$ cat config.mk
export PLATFORM = asap7
export DESIGN_NAME = serial_cmp_ctrl_flat
export DESIGN_NICKNAME = d
export VERILOG_FILES = /design/src/rtl/serial_cmp_ctrl_if.sv /design/src/rtl/serial_cmp_ctrl.sv /design/src/flat_wrapper.sv
export SDC_FILE = /design/constraint.sdc
export NUM_CORES = 1
export LEC_CHECK = 0
export BUFFER_PORTS_ARGS = -buffer_cell BUFx2_ASAP7_75t_R
export CORE_MARGIN = 1
export CORE_UTILIZATION = 40
export CORNER = TC
export DETAILED_ROUTE_END_ITERATION = 12
export SYNTH_ARGS = -nofsm -noshare
export SYNTH_HDL_FRONTEND = slang
export SYNTH_SLANG_ARGS = --single-unit
$ cat constraint.sdc
# times in ps, capacitances in fF
create_clock -name clk -period 304 [get_ports clk]
set_input_delay 60.8 -clock clk [delete_from_list [all_inputs] [get_ports clk]]
set_output_delay 60.8 -clock clk [all_outputs]
set_load 2 [all_outputs]
$ cat src/rtl/serial_cmp_ctrl_if.sv
//------------------------------------------------------------------------------
// Module      : serial_cmp_ctrl_if
// Description : Operand/result bundle of the bit-serial comparator controller.
// Revision    : 1.0 - initial release
//------------------------------------------------------------------------------
`default_nettype none

interface serial_cmp_ctrl_if #(
    parameter int WIDTH = 8
);
    logic             start;
    logic [WIDTH-1:0] A_in;
    logic [WIDTH-1:0] B_in;
    logic             busy;
    logic             done;
    logic             res_valid;
    logic             res_le;
    logic             res_gt;
    logic             res_eq;

    modport master (
        output start, A_in, B_in,
        input  busy, done, res_valid, res_le, res_gt, res_eq
    );

    modport slave (
        input  start, A_in, B_in,
        output busy, done, res_valid, res_le, res_gt, res_eq
    );
endinterface

`default_nettype wire

$ cat src/rtl/serial_cmp_ctrl.sv
//------------------------------------------------------------------------------
// Module      : serial_cmp_ctrl
// Description : Bit-serial LSB-first unsigned comparator (A<=B / A>B / A==B).
// Revision    : 1.0 - initial release
//------------------------------------------------------------------------------
`default_nettype none

module serial_cmp_ctrl #(
    parameter int WIDTH = 8
) (
    input  logic              clk,
    input  logic              reset,
    serial_cmp_ctrl_if.slave  cmp
);

    localparam int CNT_W = (WIDTH > 1) ? $clog2(WIDTH) : 1;
    localparam logic [CNT_W-1:0] c_last = CNT_W'(WIDTH - 1);

    typedef enum logic [1:0] {
        ST_IDLE = 2'd0,
        ST_RUN  = 2'd1,
        ST_DONE = 2'd2
    } state_t;

    state_t           r_state;
    state_t           w_state_next;

    logic [WIDTH-1:0] r_sh_a;
    logic [WIDTH-1:0] r_sh_b;
    logic [CNT_W-1:0] r_cnt;
    logic             r_p;
    logic             r_e;
    logic             r_res_valid;
    logic             r_res_le;
    logic             r_res_eq;

    logic             w_capture;
    logic             w_step;
    logic             w_last;
    logic             w_busy;
    logic             w_done;
    logic             w_ai;
    logic             w_bi;
    logic             w_p_next;
    logic             w_e_next;

    always_ff @(posedge clk) begin
        if (reset) begin
            r_state <= ST_IDLE;
        end else begin
            r_state <= w_state_next;
        end
    end

    always_comb begin
        w_state_next = r_state;
        w_capture    = 1'b0;
        w_step       = 1'b0;
        w_last       = 1'b0;
        w_busy       = 1'b0;
        w_done       = 1'b0;
        case (r_state)
            ST_IDLE: begin
                if (cmp.start) begin
                    w_capture    = 1'b1;
                    w_state_next = ST_RUN;
                end
            end
            ST_RUN: begin
                w_busy = 1'b1;
                w_step = 1'b1;
                if (r_cnt == c_last) begin
                    w_last       = 1'b1;
                    w_state_next = ST_DONE;
                end
            end
            ST_DONE: begin
                w_busy       = 1'b1;
                w_done       = 1'b1;
                w_state_next = ST_IDLE;
            end
            default: begin
                w_state_next = ST_IDLE;
            end
        endcase
    end

    // Cell recurrence: a higher differing bit always overrides the carried state.
    assign w_ai     = r_sh_a[0];
    assign w_bi     = r_sh_b[0];
    assign w_p_next = r_p ? (w_ai <= w_bi) : (w_ai < w_bi);
    assign w_e_next = r_e & ~(w_ai ^ w_bi);

    always_ff @(posedge clk) begin
        if (reset) begin
            r_sh_a      <= '0;
            r_sh_b      <= '0;
            r_cnt       <= '0;
            r_p         <= 1'b1;
            r_e         <= 1'b1;
            r_res_valid <= 1'b0;
            r_res_le    <= 1'b0;
            r_res_eq    <= 1'b0;
        end else if (w_capture) begin
            r_sh_a      <= cmp.A_in;
            r_sh_b      <= cmp.B_in;
            r_cnt       <= '0;
            r_p         <= 1'b1;
            r_e         <= 1'b1;
            r_res_valid <= 1'b0;
        end else if (w_step) begin
            r_sh_a <= r_sh_a >> 1;
            r_sh_b <= r_sh_b >> 1;
            r_cnt  <= r_cnt + CNT_W'(1);
            r_p    <= w_p_next;
            r_e    <= w_e_next;
            if (w_last) begin
                r_res_valid <= 1'b1;
                r_res_le    <= w_p_next;
                r_res_eq    <= w_e_next;
            end
        end
    end

    assign cmp.busy      = w_busy;
    assign cmp.done      = w_done;
    assign cmp.res_valid = r_res_valid;
    assign cmp.res_le    = r_res_le;
    // Forced low while invalid so a stale result never reads as A>B.
    assign cmp.res_gt    = r_res_valid & ~r_res_le;
    assign cmp.res_eq    = r_res_eq;

endmodule

`default_nettype wire

$ cat src/flat_wrapper.sv
// flat-port wrapper written by rule: the top's interface ports become plain ports
module serial_cmp_ctrl_flat 
#(
    parameter int WIDTH = 8
)
  (clk, reset, cmp_start, cmp_A_in, cmp_B_in, cmp_busy, cmp_done, cmp_res_valid, cmp_res_le, cmp_res_gt, cmp_res_eq);
  serial_cmp_ctrl_if #(.WIDTH(WIDTH)) cmp_i ();
  input  logic clk;
  input  logic reset;
  input wire logic [$bits(cmp_i.start)-1:0] cmp_start;
  input wire logic [$bits(cmp_i.A_in)-1:0] cmp_A_in;
  input wire logic [$bits(cmp_i.B_in)-1:0] cmp_B_in;
  output wire logic [$bits(cmp_i.busy)-1:0] cmp_busy;
  output wire logic [$bits(cmp_i.done)-1:0] cmp_done;
  output wire logic [$bits(cmp_i.res_valid)-1:0] cmp_res_valid;
  output wire logic [$bits(cmp_i.res_le)-1:0] cmp_res_le;
  output wire logic [$bits(cmp_i.res_gt)-1:0] cmp_res_gt;
  output wire logic [$bits(cmp_i.res_eq)-1:0] cmp_res_eq;
  assign cmp_i.start = cmp_start;
  assign cmp_i.A_in = cmp_A_in;
  assign cmp_i.B_in = cmp_B_in;
  assign cmp_busy = cmp_i.busy;
  assign cmp_done = cmp_i.done;
  assign cmp_res_valid = cmp_i.res_valid;
  assign cmp_res_le = cmp_i.res_le;
  assign cmp_res_gt = cmp_i.res_gt;
  assign cmp_res_eq = cmp_i.res_eq;
  serial_cmp_ctrl #(.WIDTH(WIDTH)) u_core (.clk(clk), .reset(reset), .cmp(cmp_i));
endmodule
==> tab_implementation.tex, run 1 <==
\begin{tabular}{lr}
\hline
Metric & Value \\
\hline
\multicolumn{2}{l}{\textbf{Global route}} \\
Global-route wire length before repair & between 600 and 700 um \\
M4 usage & between 2 and 2.5\% \\
Pin count of the biggest net entering global routing & 22 \\
M2 global-route usage & 13.0\% \\
M3 Usage GRT & 9.74\% \\
Total track usage & approximately 5.3\% \\
Remaining global-route overflow & 0 \\
Layer with the highest usage after global routing & M2 \\
Number of global-route vias before repair & roughly 1500 \\
\multicolumn{2}{l}{\textbf{Min path}} \\
Endpoint, Worst Hold & u\_core.r\_state[1] \\
Type of the most critical hold path & in2reg \\
Cell depth of the worst min-delay path & 2 \\
Source of the worst hold timing path & reset \\
\multicolumn{2}{l}{\textbf{Critical path}} \\
Largest stage delay on the critical path & approximately 110 ps \\
Largest fanout on the critical path & 17 \\
Worst R2R End & u\_core.r\_sh\_b[0] \\
Setup slack of the most critical reg-to-reg path & 66 ps \\
R2r worst-path depth & 4 \\
Critical Path Sink Type & primary output \\
Crit path arrival time & between 200 and 250 ps \\
Cell Chain, Critical Path & INVx4 > AND2x2 > BUFx2 \\
Startpoint type of the worst setup path & register \\
CP max-delay cell & DFFHQNx2\_ASAP7\_75t\_R \\
Startpoint of the lowest-slack register-to-register path & u\_core.r\_state[1] \\
Required time of the worst setup path & between 200 and 250 ps \\
CP Class & reg2out \\
\multicolumn{2}{l}{\textbf{Run status}} \\
Outcome & finished, final reports clean \\
\multicolumn{2}{l}{\textbf{Timing}} \\
Max-slew violation total from the final report & 0 \\
Worst-Margin Slew & $\sim$120 ps \\
Tmin final & 290 ps \\
Aggregate negative setup slack & 0 ps \\
Hold violation total from the final report & 0 \\
Worst-case headroom to the max-slew limit & between 60\% and 70\% \\
Final period utilization & 95.5\% \\
Setup repair after global routing missed its margin & no \\
Total of endpoints with negative setup slack in the final report & 0 \\
Clock skew after layout & $\sim$5.5 ps \\
Maximum clock frequency & about 3400 MHz \\
\multicolumn{2}{l}{\textbf{Routing}} \\
Number of design rule violations left after detail routing & 0 \\
Pre-Repair DR Iteration Count & 3 \\
Total routed wirelength & around 400 um \\
First DRT Iteration DRCs & 41 \\
DR vias/cell & 5.99 \\
Count of vias placed by the detailed router & about 1600 \\
Number of nets still failing antenna checks after routing & 0 \\
Avg WL per Cell & about 1.5 um \\
\multicolumn{2}{l}{\textbf{Floorplanning}} \\
Placeable Area & $\sim$59 um\^{}2 \\
Die width & just under 10 um \\
Initial Util & 41.7\% \\
\# IOs & 25 \\
Number of rows created at floorplan & 28 \\
DIE AREA & about 97 um\^{}2 \\
Die height & approximately 9.8 um \\
\multicolumn{2}{l}{\textbf{CTS}} \\
Clock tree root driver cell & BUFx2\_ASAP7\_75t\_R \\
Clock tree from TritonCTS & done \\
Quantity of gates resized following cts & 0 \\
Post-CTS setup buffer count & 0 \\
Worst-case clock buffer depth & 2 \\
Number of hold-repair buffers added at the cts stage & 0 \\
Level count of the clock H-tree & 1 \\
Number of buffers added by the clock tree synthesis step & 3 \\
Clock edge transition at the registers on the reported setup and hold paths & 43 ps \\
Number of sinks handled by clock tree synthesis & 26 \\
Clock network latency to the later pin of the worst-skew pair & 52 ps \\
\multicolumn{2}{l}{\textbf{Finish}} \\
Number of diodes & 0 \\
Commonest non-fill, non-tap cell in the layout & NOR2x1\_ASAP7\_75t\_R \\
Commonest cells after routing, fill and taps aside & 33 x NOR2x1\_ASAP7\_75t\_R, 31 x AND3x1\_ASAP7\_75t\_R, 28 x BUFx2\_ASAP7\_75t\_R, 25 x INVx1\_ASAP7\_75t\_R, 25 x DFFHQNx1\_ASAP7\_75t\_R \\
Share of cells above drive strength 1 & 39.3\% \\
Area Growth Syn to Fin & 12.6\% \\
Layout net count & between 200 and 250 \\
Post-layout utilization of the core & a little under half \\
\multicolumn{2}{l}{\textbf{Logic synthesis}} \\
Area of the mapped netlist & around 24 um\^{}2 \\
Post-synthesis cell type count & 26 \\
Cell types with the largest area share after synthesis & DFFHQNx1\_ASAP7\_75t\_R 31\%, OA31x2\_ASAP7\_75t\_R 13\%, NOR2x1\_ASAP7\_75t\_R 12\% \\
Most instantiated flip-flop cell in the synthesis netlist & DFFHQNx1\_ASAP7\_75t\_R \\
Yosys synthesis warning count & 1 \\
Post-synthesis sequential area ratio & about 31\% \\
Most area-hungry cell type in the Yosys netlist & DFFHQNx1\_ASAP7\_75t\_R \\
Post-Synthesis Net Count & approximately 210 \\
Number of instances in the synthesized netlist & between 150 and 200 \\
Post-synth ARST share & 0\% \\
Number of storage elements in the synthesis netlist & 26 \\
Proportion of netlist area held by the largest area contributor & around 31\% \\
Mean instance size in the synthesized netlist & about 0.13 um\^{}2 \\
\multicolumn{2}{l}{\textbf{Placement}} \\
HPWL Detailed & roughly 290 um \\
Weighted congestion reported at the end of routability-driven placement & $\sim$0.51 \\
Count of input and output buffers & 24 \\
\multicolumn{2}{l}{\textbf{Flow run}} \\
Maximum capacitance violations & 0 \\
\multicolumn{2}{l}{\textbf{Power and ir drop}} \\
Reported leakage power & between 20 and 25 nW \\
Max VDD drop & around 0.0026 V \\
PD cells & 7150 nW/um\^{}2 \\
Overall power & 0.197 mW \\
\hline
\end{tabular}
==> cell usage after synthesis, drive strengths merged, types with 3 or more instances <==
library cell	number
NOR2	33
AND3	32
DFFHQN	26
INV	26
OA21	17
BUF	15
OA31	14
AO31	5
AND2	4
AO21	3
==> cell families (layout without fill, tap and decap cells) <==
logic type | count (synthesis) | after routing | synth area share (%)
DFF | 26 | 26 | 31.0
AOI/OAI and AO/OA | 43 | 43 | 27.8
buffers and inverters | 41 | 60 | 10.2
xor gates and xnor gates | 2 | 2 | 1.31
and+or+nand+nor | 79 | 79 | 29.2
adders and majority gates | 1 | 1 | 0.536
==> critical path, delay by kind of cell, from the launching register on <==
family | cells | cell delay (ps)
buf+inv | 2 | 47
flops | 1 | 106
simple gates | 1 | 25
==> metal layers <==
| layer | wire, um | up-vias | share of wire, % |
|---|---|---|---|
| M2 | 187 | 846 | 46 |
| M6 | 0 | 0 | 0 |
| M5 | 12 | 0 | 3.0 |
| M3 | 180 | 53 | 45 |
| M1 | - | 684 | - |
| M4 | 22 | 15 | 5.5 |
| M7 | 0 | - | 0 |
==> report_power, final <==
group	switching [mW]	internal [mW]	total, mW
Sequential	0.00651	0.106	0.113
Clock	0.0315	0.0135	0.0450
Combinational	0.0175	0.0216	0.0391
==> cell type report <==
type | count | area [um^2]
fill | 308 | 31.2
multi-input combinational | 125 | 14.4
tap | 56 | 1.63
timing repair buffer | 30 | 2.45
inverter | 26 | 1.18
sequential | 26 | 7.60
clock buffer | 4 | 0.292
==> worst max path at each step <==
stage / start / to / slack (ps) / cells past startpoint
floorplan: u_core.r_state[1] / cmp_busy / 71 / 4
global placement: cmp_start / u_core.r_sh_a[6] / 65 / 5
detailed placement: cmp_start / u_core.r_sh_a[6] / 66 / 5
CTS: u_core.r_state[1] / cmp_done / 11 / 3
global route: u_core.r_state[1] / cmp_done / 4 / 3
finish: u_core.r_state[1] / cmp_done / 14 / 3
==> state kept, by name, indices dropped and copies added, names as in the netlist <==
name                  count
u_core.cmp.res_eq         1
u_core.cmp.res_le         1
u_core.cmp.res_valid      1
u_core.r_cnt              3
u_core.r_e                1
u_core.r_p                1
u_core.r_sh_a             8
u_core.r_sh_b             8
u_core.r_state            2
==> stage by stage <==
stage / hold WS [ps] / setup WS [ps] / cells / area [um^2]
after floorplan: 51.5 / 71.3 / 192 / 24.5
final: 27.5 / 13.7 / 267 / 27.6
after global placement: 53.4 / 65.5 / 263 / 27.3
after detailed placement: 53.4 / 65.7 / 263 / 27.3
after CTS: 25.6 / 11.1 / 267 / 27.6
after global routing: 25.6 / 4.46 / 267 / 27.6
Power figures use the tool's default switching activity.
==> run 2, diff against run 1 <==
Settings changed: CORE_UTILIZATION 40 to 55, PLACE_DENSITY set to 0.78.
==> run 2 against run 1 <==
Maximum frequency is 1.5% lower. Critical path type unchanged. Register-to-register slack worse by 2 ps. Critical path depth is the same. Total power is 0.25% higher. Sequential power barely moved.
==> tab_implementation.tex, run 2 (synthesis results as in run 1) <==
\begin{tabular}{lr}
\hline
Metric & Value \\
\hline
\multicolumn{2}{l}{\textbf{Run status}} \\
Outcome & finished, final reports clean (unchanged) \\
\multicolumn{2}{l}{\textbf{Global route}} \\
Global-route wire length before repair & 701 um (was 677 um) \\
Number of global-route vias before repair & 1624 (was 1478) \\
Remaining global-route overflow & 0 (unchanged) \\
Pin count of the biggest net entering global routing & 20 (was 22) \\
Total track usage & 6.97\% (was 5.31\%) \\
\multicolumn{2}{l}{\textbf{Finish}} \\
Layout net count & 235 (was 231) \\
Multi-input gate area & 14.4 um\^{}2 (unchanged) \\
Number of diodes & 0 (unchanged) \\
Post-route design area & 27.6 um\^{}2 (about the same) \\
Filler Cell Count & 240 (was 308) \\
Share of cells above drive strength 1 & 40.9\% (was 39.3\%) \\
Area used by sequential logic in the layout & 7.61 um\^{}2 (was 7.60 um\^{}2) \\
Post-layout utilization of the core & 64.2\% (was 46.9\%) \\
Area Growth Syn to Fin & 12.9\% (was 12.6\%) \\
Registers with the highest flip-flop counts & u\_core.r\_sh\_a (8), u\_core.r\_sh\_b (8), u\_core.r\_cnt (3) (unchanged) \\
Non-filler instance count after layout & 263 (was 267) \\
Commonest non-fill, non-tap cell in the layout & NOR2x1\_ASAP7\_75t\_R (unchanged) \\
Commonest cells after routing, fill and taps aside & 33 x NOR2x1\_ASAP7\_75t\_R, 31 x AND3x1\_ASAP7\_75t\_R, 27 x BUFx2\_ASAP7\_75t\_R, 25 x INVx1\_ASAP7\_75t\_R, 24 x DFFHQNx1\_ASAP7\_75t\_R (was 33 x NOR2x1\_ASAP7\_75t\_R, 31 x AND3x1\_ASAP7\_75t\_R, 28 x BUFx2\_ASAP7\_75t\_R, 25 x INVx1\_ASAP7\_75t\_R, 25 x DFFHQNx1\_ASAP7\_75t\_R) \\
\multicolumn{2}{l}{\textbf{Floorplanning}} \\
DIE AREA & 75.2 um\^{}2 (was 96.5 um\^{}2) \\
Die width & 8.67 um (was 9.83 um) \\
Number of rows created at floorplan & 24 (was 28) \\
\# IOs & 25 (unchanged) \\
Placeable Area & 43.0 um\^{}2 (was 58.8 um\^{}2) \\
Die height & 8.67 um (was 9.83 um) \\
Initial Util & 56.9\% (was 41.7\%) \\
\multicolumn{2}{l}{\textbf{Routing}} \\
Number of design rule violations left after detail routing & 0 (unchanged) \\
Count of vias placed by the detailed router & 1663 (was 1598) \\
Avg WL per Cell & 1.56 um (was 1.51 um) \\
Total routed wirelength & 409 um (was 403 um) \\
Number of nets still failing antenna checks after routing & 0 (unchanged) \\
Pre-Repair DR Iteration Count & 3 (unchanged) \\
First DRT Iteration DRCs & 65 (was 41) \\
DR vias/cell & 6.32 (was 5.99) \\
\multicolumn{2}{l}{\textbf{Timing}} \\
Aggregate negative setup slack & 0 ps (unchanged) \\
Worst hold slack & 24.4 ps (was 27.5 ps) \\
Clock skew after layout & 4.62 ps (was 5.46 ps) \\
Worst-case headroom to the max-slew limit & 62.8\% (was 63.5\%) \\
Min setup slack post-route & 9.15 ps (was 13.7 ps) \\
Worst-Margin Slew & 119 ps (was 117 ps) \\
Max-slew violation total from the final report & 0 (unchanged) \\
Total of endpoints with negative setup slack in the final report & 0 (unchanged) \\
Final period utilization & 97.0\% (was 95.5\%) \\
Hold violation total from the final report & 0 (unchanged) \\
Maximum clock frequency & 3390 MHz (was 3440 MHz) \\
Tmin final & 295 ps (was 290 ps) \\
Setup repair after global routing missed its margin & no (unchanged) \\
\multicolumn{2}{l}{\textbf{CTS}} \\
Level count of the clock H-tree & 1 (unchanged) \\
Worst-case clock buffer depth & 2 (unchanged) \\
Clock network latency to the later pin of the worst-skew pair & 52 ps (about the same) \\
Clock tree from TritonCTS & done (unchanged) \\
Number of sinks handled by clock tree synthesis & 26 (unchanged) \\
Clock edge transition at the registers on the reported setup and hold paths & 46 ps (was 43 ps) \\
Clock tree root driver cell & BUFx2\_ASAP7\_75t\_R (unchanged) \\
Number of buffers added by the clock tree synthesis step & 3 (unchanged) \\
\multicolumn{2}{l}{\textbf{Critical path}} \\
Worst R2R End & u\_core.r\_sh\_b[5] (was u\_core.r\_sh\_b[0]) \\
Critical path startpoint & u\_core.r\_state[0] (was u\_core.r\_state[1]) \\
Setup slack of the most critical reg-to-reg path & 64 ps (was 66 ps) \\
R2r worst-path depth & 4 (unchanged) \\
CP Class & reg2out (unchanged) \\
Crit path arrival time & 234 ps (was 230 ps) \\
Critical Path Sink Type & primary output (unchanged) \\
Required time of the worst setup path & 243 ps (about the same) \\
Largest fanout on the critical path & 11 (was 17) \\
Startpoint type of the worst setup path & register (unchanged) \\
Startpoint of the lowest-slack register-to-register path & u\_core.r\_state[1] (unchanged) \\
\multicolumn{2}{l}{\textbf{Power and ir drop}} \\
Combinational share of power & 20.5\% (was 19.8\%) \\
Overall power & 0.198 mW (was 0.197 mW) \\
PD cells & 7150 nW/um\^{}2 (about the same) \\
Max VDD drop & 0.00177 V (was 0.00262 V) \\
Relative contribution of the clock network to total power & 22.3\% (was 22.8\%) \\
Sequential cell fraction of total power & 57.2\% (was 57.3\%) \\
Sw Pwr & 0.0568 mW (was 0.0555 mW) \\
Reported leakage power & 23.0 nW (was 22.5 nW) \\
Cell-internal power & 0.141 mW (was 0.142 mW) \\
Switching share of power & 28.7\% (was 28.2\%) \\
\multicolumn{2}{l}{\textbf{Placement}} \\
Count of input and output buffers & 24 (unchanged) \\
Weighted congestion reported at the end of routability-driven placement & 0.486 (was 0.507) \\
DP Area & 27.2 um\^{}2 (was 27.3 um\^{}2) \\
Pre-CTS setup slack & 53.8 ps (was 65.7 ps) \\
Placed Cells incl. Taps & 257 (was 263) \\
HPWL Detailed & 300 um (was 286 um) \\
\multicolumn{2}{l}{\textbf{Min path}} \\
Type of the most critical hold path & in2reg (unchanged) \\
Endpoint, Worst Hold & u\_core.r\_state[1] (unchanged) \\
Source of the worst hold timing path & reset (unchanged) \\
Cell depth of the worst min-delay path & 2 (unchanged) \\
\multicolumn{2}{l}{\textbf{Flow run}} \\
Maximum capacitance violations & 0 (unchanged) \\
\hline
\end{tabular}
## run 2: worst max path at each step
| stage | endpoint |
|---|---|
| finish | cmp_busy |
| global route | cmp_busy |
| CTS | cmp_busy |
| detailed placement | u_core.r_sh_b[1] |
| global placement | u_core.r_sh_b[2] |
| floorplan | cmp_busy |
## run 2: metal layers
metal / GRT usage, % / wire length, um / up-vias
M1: - / - / 692
M2: 15.4 / 165 / 882
M3: 14.0 / 198 / 71
M4: 1.84 / 30 / 18
M5: 2.60 / 14 / 0
M6: 0 / 0 / 0
M7: 0 / 0 / -
## run 2: power by group through the flow
stage	Combinational, mW	Clock [mW]	Sequential, mW
5_1_grt	0.0423	0.0471	0.113
2_1_floorplan	0.0330	0	0.116
6_report	0.0405	0.0441	0.113
4_1_cts	0.0394	0.0446	0.113
3_3_place_gp	0.0386	0	0.118
3_5_place_dp	0.0394	0	0.118
## run 2: repair_timing
item,CTS,global route
setup endpoints to repair,1,1
setup buffers,0,2
hold endpoints to repair,0,0
resized for setup,1,0
hold buffers,0,0
## run 2: final cells by class
class	instances	area share, %
clock buffers	3	0.791
inverters	26	4.27
flip-flops and latches	26	27.5
repair buffers	34	9.92
multi-input cells	125	52.2
well taps	48	5.06
clock inverters	1	0.264
## run 2: critical path, cell delays in order (launching register included)
cell                  delay [ps]
DFFHQNx2_ASAP7_75t_R          89
BUFx3_ASAP7_75t_R             36
XOR2x2_ASAP7_75t_R            35
BUFx2_ASAP7_75t_R             21
==> run 3, diff against run 2 <==
Settings changed: SKIP_CTS_REPAIR_TIMING set to 1.
Clock period 304 ps to 330 ps, I/O delays scaled along.
==> run 3 against run 2 <==
Global-route usage is 0.11 points higher. Combinational power is 9.1% lower. Sequential power is 9% lower. Critical endpoint unchanged. Hold slack better by 2.4 ps. Critical path type unchanged. Sequential cell count stayed put.
==> tab_implementation.tex, run 3 (synthesis results as in run 1) <==
\begin{tabular}{lr}
\hline
Metric & Value \\
\hline
\multicolumn{2}{l}{\textbf{Critical path}} \\
Critical Path Sink Type & primary output (unchanged) \\
R2r worst-path depth & 4 (unchanged) \\
Critical path startpoint & u\_core.r\_state[1] (was u\_core.r\_state[0]) \\
Largest fanout on the critical path & 12 (was 11) \\
Startpoint type of the worst setup path & register (unchanged) \\
Required time of the worst setup path & 264 ps (was 243 ps) \\
Crit path arrival time & 224 ps (was 234 ps) \\
CP Class & reg2out (unchanged) \\
Setup slack of the most critical reg-to-reg path & 84 ps (was 64 ps) \\
Worst R2R End & u\_core.r\_sh\_b[5] (unchanged) \\
Startpoint of the lowest-slack register-to-register path & u\_core.r\_state[1] (unchanged) \\
Worst setup path endpoint & cmp\_busy (unchanged) \\
\multicolumn{2}{l}{\textbf{Floorplanning}} \\
Die height & 8.67 um (unchanged) \\
Initial Util & 56.9\% (unchanged) \\
Die width & 8.67 um (unchanged) \\
Number of rows created at floorplan & 24 (unchanged) \\
\# IOs & 25 (unchanged) \\
DIE AREA & 75.2 um\^{}2 (unchanged) \\
Placeable Area & 43.0 um\^{}2 (unchanged) \\
\multicolumn{2}{l}{\textbf{Routing}} \\
Number of design rule violations left after detail routing & 0 (unchanged) \\
Avg WL per Cell & 1.64 um (was 1.56 um) \\
Count of vias placed by the detailed router & 1652 (was 1663) \\
Total routed wirelength & 424 um (was 409 um) \\
DR vias/cell & 6.38 (was 6.32) \\
Pre-Repair DR Iteration Count & 2 (was 3) \\
Number of nets still failing antenna checks after routing & 0 (unchanged) \\
First DRT Iteration DRCs & 22 (was 65) \\
\multicolumn{2}{l}{\textbf{Finish}} \\
Layout net count & 231 (was 235) \\
Filler Cell Count & 244 (was 240) \\
Registers with the highest flip-flop counts & u\_core.r\_sh\_a (8), u\_core.r\_sh\_b (8), u\_core.r\_cnt (3) (unchanged) \\
Area Growth Syn to Fin & 11.1\% (was 12.9\%) \\
Multi-input gate area & 14.4 um\^{}2 (unchanged) \\
Share of cells above drive strength 1 & 39.3\% (was 40.9\%) \\
Post-layout utilization of the core & 63.2\% (was 64.2\%) \\
Number of diodes & 0 (unchanged) \\
Area used by sequential logic in the layout & 7.60 um\^{}2 (was 7.61 um\^{}2) \\
Commonest non-fill, non-tap cell in the layout & NOR2x1\_ASAP7\_75t\_R (unchanged) \\
Commonest cells after routing, fill and taps aside & 33 x NOR2x1\_ASAP7\_75t\_R, 31 x AND3x1\_ASAP7\_75t\_R, 27 x BUFx2\_ASAP7\_75t\_R, 25 x INVx1\_ASAP7\_75t\_R, 25 x DFFHQNx1\_ASAP7\_75t\_R (was 33 x NOR2x1\_ASAP7\_75t\_R, 31 x AND3x1\_ASAP7\_75t\_R, 27 x BUFx2\_ASAP7\_75t\_R, 25 x INVx1\_ASAP7\_75t\_R, 24 x DFFHQNx1\_ASAP7\_75t\_R) \\
\multicolumn{2}{l}{\textbf{Min path}} \\
Type of the most critical hold path & in2reg (unchanged) \\
\multicolumn{2}{l}{\textbf{Power and ir drop}} \\
Max VDD drop & 0.00234 V (was 0.00177 V) \\
Reported leakage power & 22.2 nW (was 23.0 nW) \\
PD cells & 6630 nW/um\^{}2 (was 7150 nW/um\^{}2) \\
\multicolumn{2}{l}{\textbf{Timing}} \\
Worst-case headroom to the max-slew limit & 63.0\% (was 62.8\%) \\
Max-slew violation total from the final report & 0 (unchanged) \\
Min setup slack post-route & 39.7 ps (was 9.15 ps) \\
Aggregate negative setup slack & 0 ps (unchanged) \\
Clock skew after layout & 6.70 ps (was 4.62 ps) \\
Worst-Margin Slew & 118 ps (was 119 ps) \\
Maximum clock frequency & 3440 MHz \\
Final period utilization & between 80\% and 90\% \\
Hold violation total from the final report & 0 (unchanged) \\
Setup repair after global routing missed its margin & no (unchanged) \\
Total of endpoints with negative setup slack in the final report & 0 (unchanged) \\
Tmin final & 290 ps \\
\multicolumn{2}{l}{\textbf{CTS}} \\
Number of sinks handled by clock tree synthesis & 26 (unchanged) \\
Clock tree from TritonCTS & done (unchanged) \\
Clock network latency to the later pin of the worst-skew pair & 53 ps (was 52 ps) \\
Clock tree root driver cell & BUFx2\_ASAP7\_75t\_R (unchanged) \\
Level count of the clock H-tree & 1 (unchanged) \\
Worst-case clock buffer depth & 2 (unchanged) \\
Clock edge transition at the registers on the reported setup and hold paths & 49 ps (was 46 ps) \\
Number of buffers added by the clock tree synthesis step & 3 (unchanged) \\
\multicolumn{2}{l}{\textbf{Placement}} \\
HPWL Detailed & 305 um (was 300 um) \\
Count of input and output buffers & 24 (unchanged) \\
Weighted congestion reported at the end of routability-driven placement & 0.491 (was 0.486) \\
Pre-CTS setup slack & 67.0 ps (was 53.8 ps) \\
\multicolumn{2}{l}{\textbf{Flow run}} \\
Maximum capacitance violations & 0 (unchanged) \\
\multicolumn{2}{l}{\textbf{Global route}} \\
Global-route wire length before repair & 704 um (was 701 um) \\
Number of global-route vias before repair & 1631 (was 1624) \\
Remaining global-route overflow & 0 (unchanged) \\
Pin count of the biggest net entering global routing & 26 (was 20) \\
Total track usage & 7.08\% (was 6.97\%) \\
\multicolumn{2}{l}{\textbf{Run status}} \\
Outcome & finished, final reports clean (unchanged) \\
\hline
\end{tabular}
==> run 3: final cells by class <==
class,count,share of cell area [%]
clock buffers,3,0.803
well taps,48,5.14
inverters,26,4.34
repair buffers,30,8.57
multi-input cells,125,53.0
clock inverters,1,0.268
flip-flops and latches,26,27.9
==> run 3: report_power, final <==
part           switching [mW]  total, mW  internal, mW
Sequential            0.00514      0.103        0.0981
Combinational          0.0171     0.0368        0.0197
Clock                  0.0297     0.0405        0.0108
Total                  0.0520      0.181         0.129
==> run 3: how the worst min path moves through the flow <==
stage               cells after the start                    to  slack [ps]                 start
global route                            2     u_core.r_state[1]          25                 reset
global placement                        1  u_core.cmp.res_valid          55  u_core.cmp.res_valid
CTS                                     2     u_core.r_state[1]          26                 reset
floorplan                               1  u_core.cmp.res_valid          51  u_core.cmp.res_valid
finish                                  2     u_core.r_state[1]          27                 reset
detailed placement                      1  u_core.cmp.res_valid          55  u_core.cmp.res_valid
==> run 3: per-stage QoR <==
step	instances	power [mW]	cell area, um^2	hold WS [ps]
after floorplan	192	0.138	24.5	51.5
after global placement	255	0.143	26.9	54.7
after detailed placement	255	0.144	26.9	54.8
after CTS	259	0.181	27.2	25.9
after global routing	259	0.185	27.2	25.0
final	259	0.181	27.2	26.8
==> run 3: layer usage <==
metal	vias up	track usage (%)	wire length (um)	part of all wire, %
M7	-	0	0	0
M6	0	0	0	0
M5	0	1.58	11	2.6
M4	16	2.59	29	6.8
M3	61	15.6	223	53
M2	891	14.3	160	38
M1	684	-	-	-
==> run 3: worst max-delay path, cell delays in order (launching register included) <==
cell and delay, ps:
DFFHQNx2_ASAP7_75t_R 101, XOR2x2_ASAP7_75t_R 47, BUFx2_ASAP7_75t_R 21
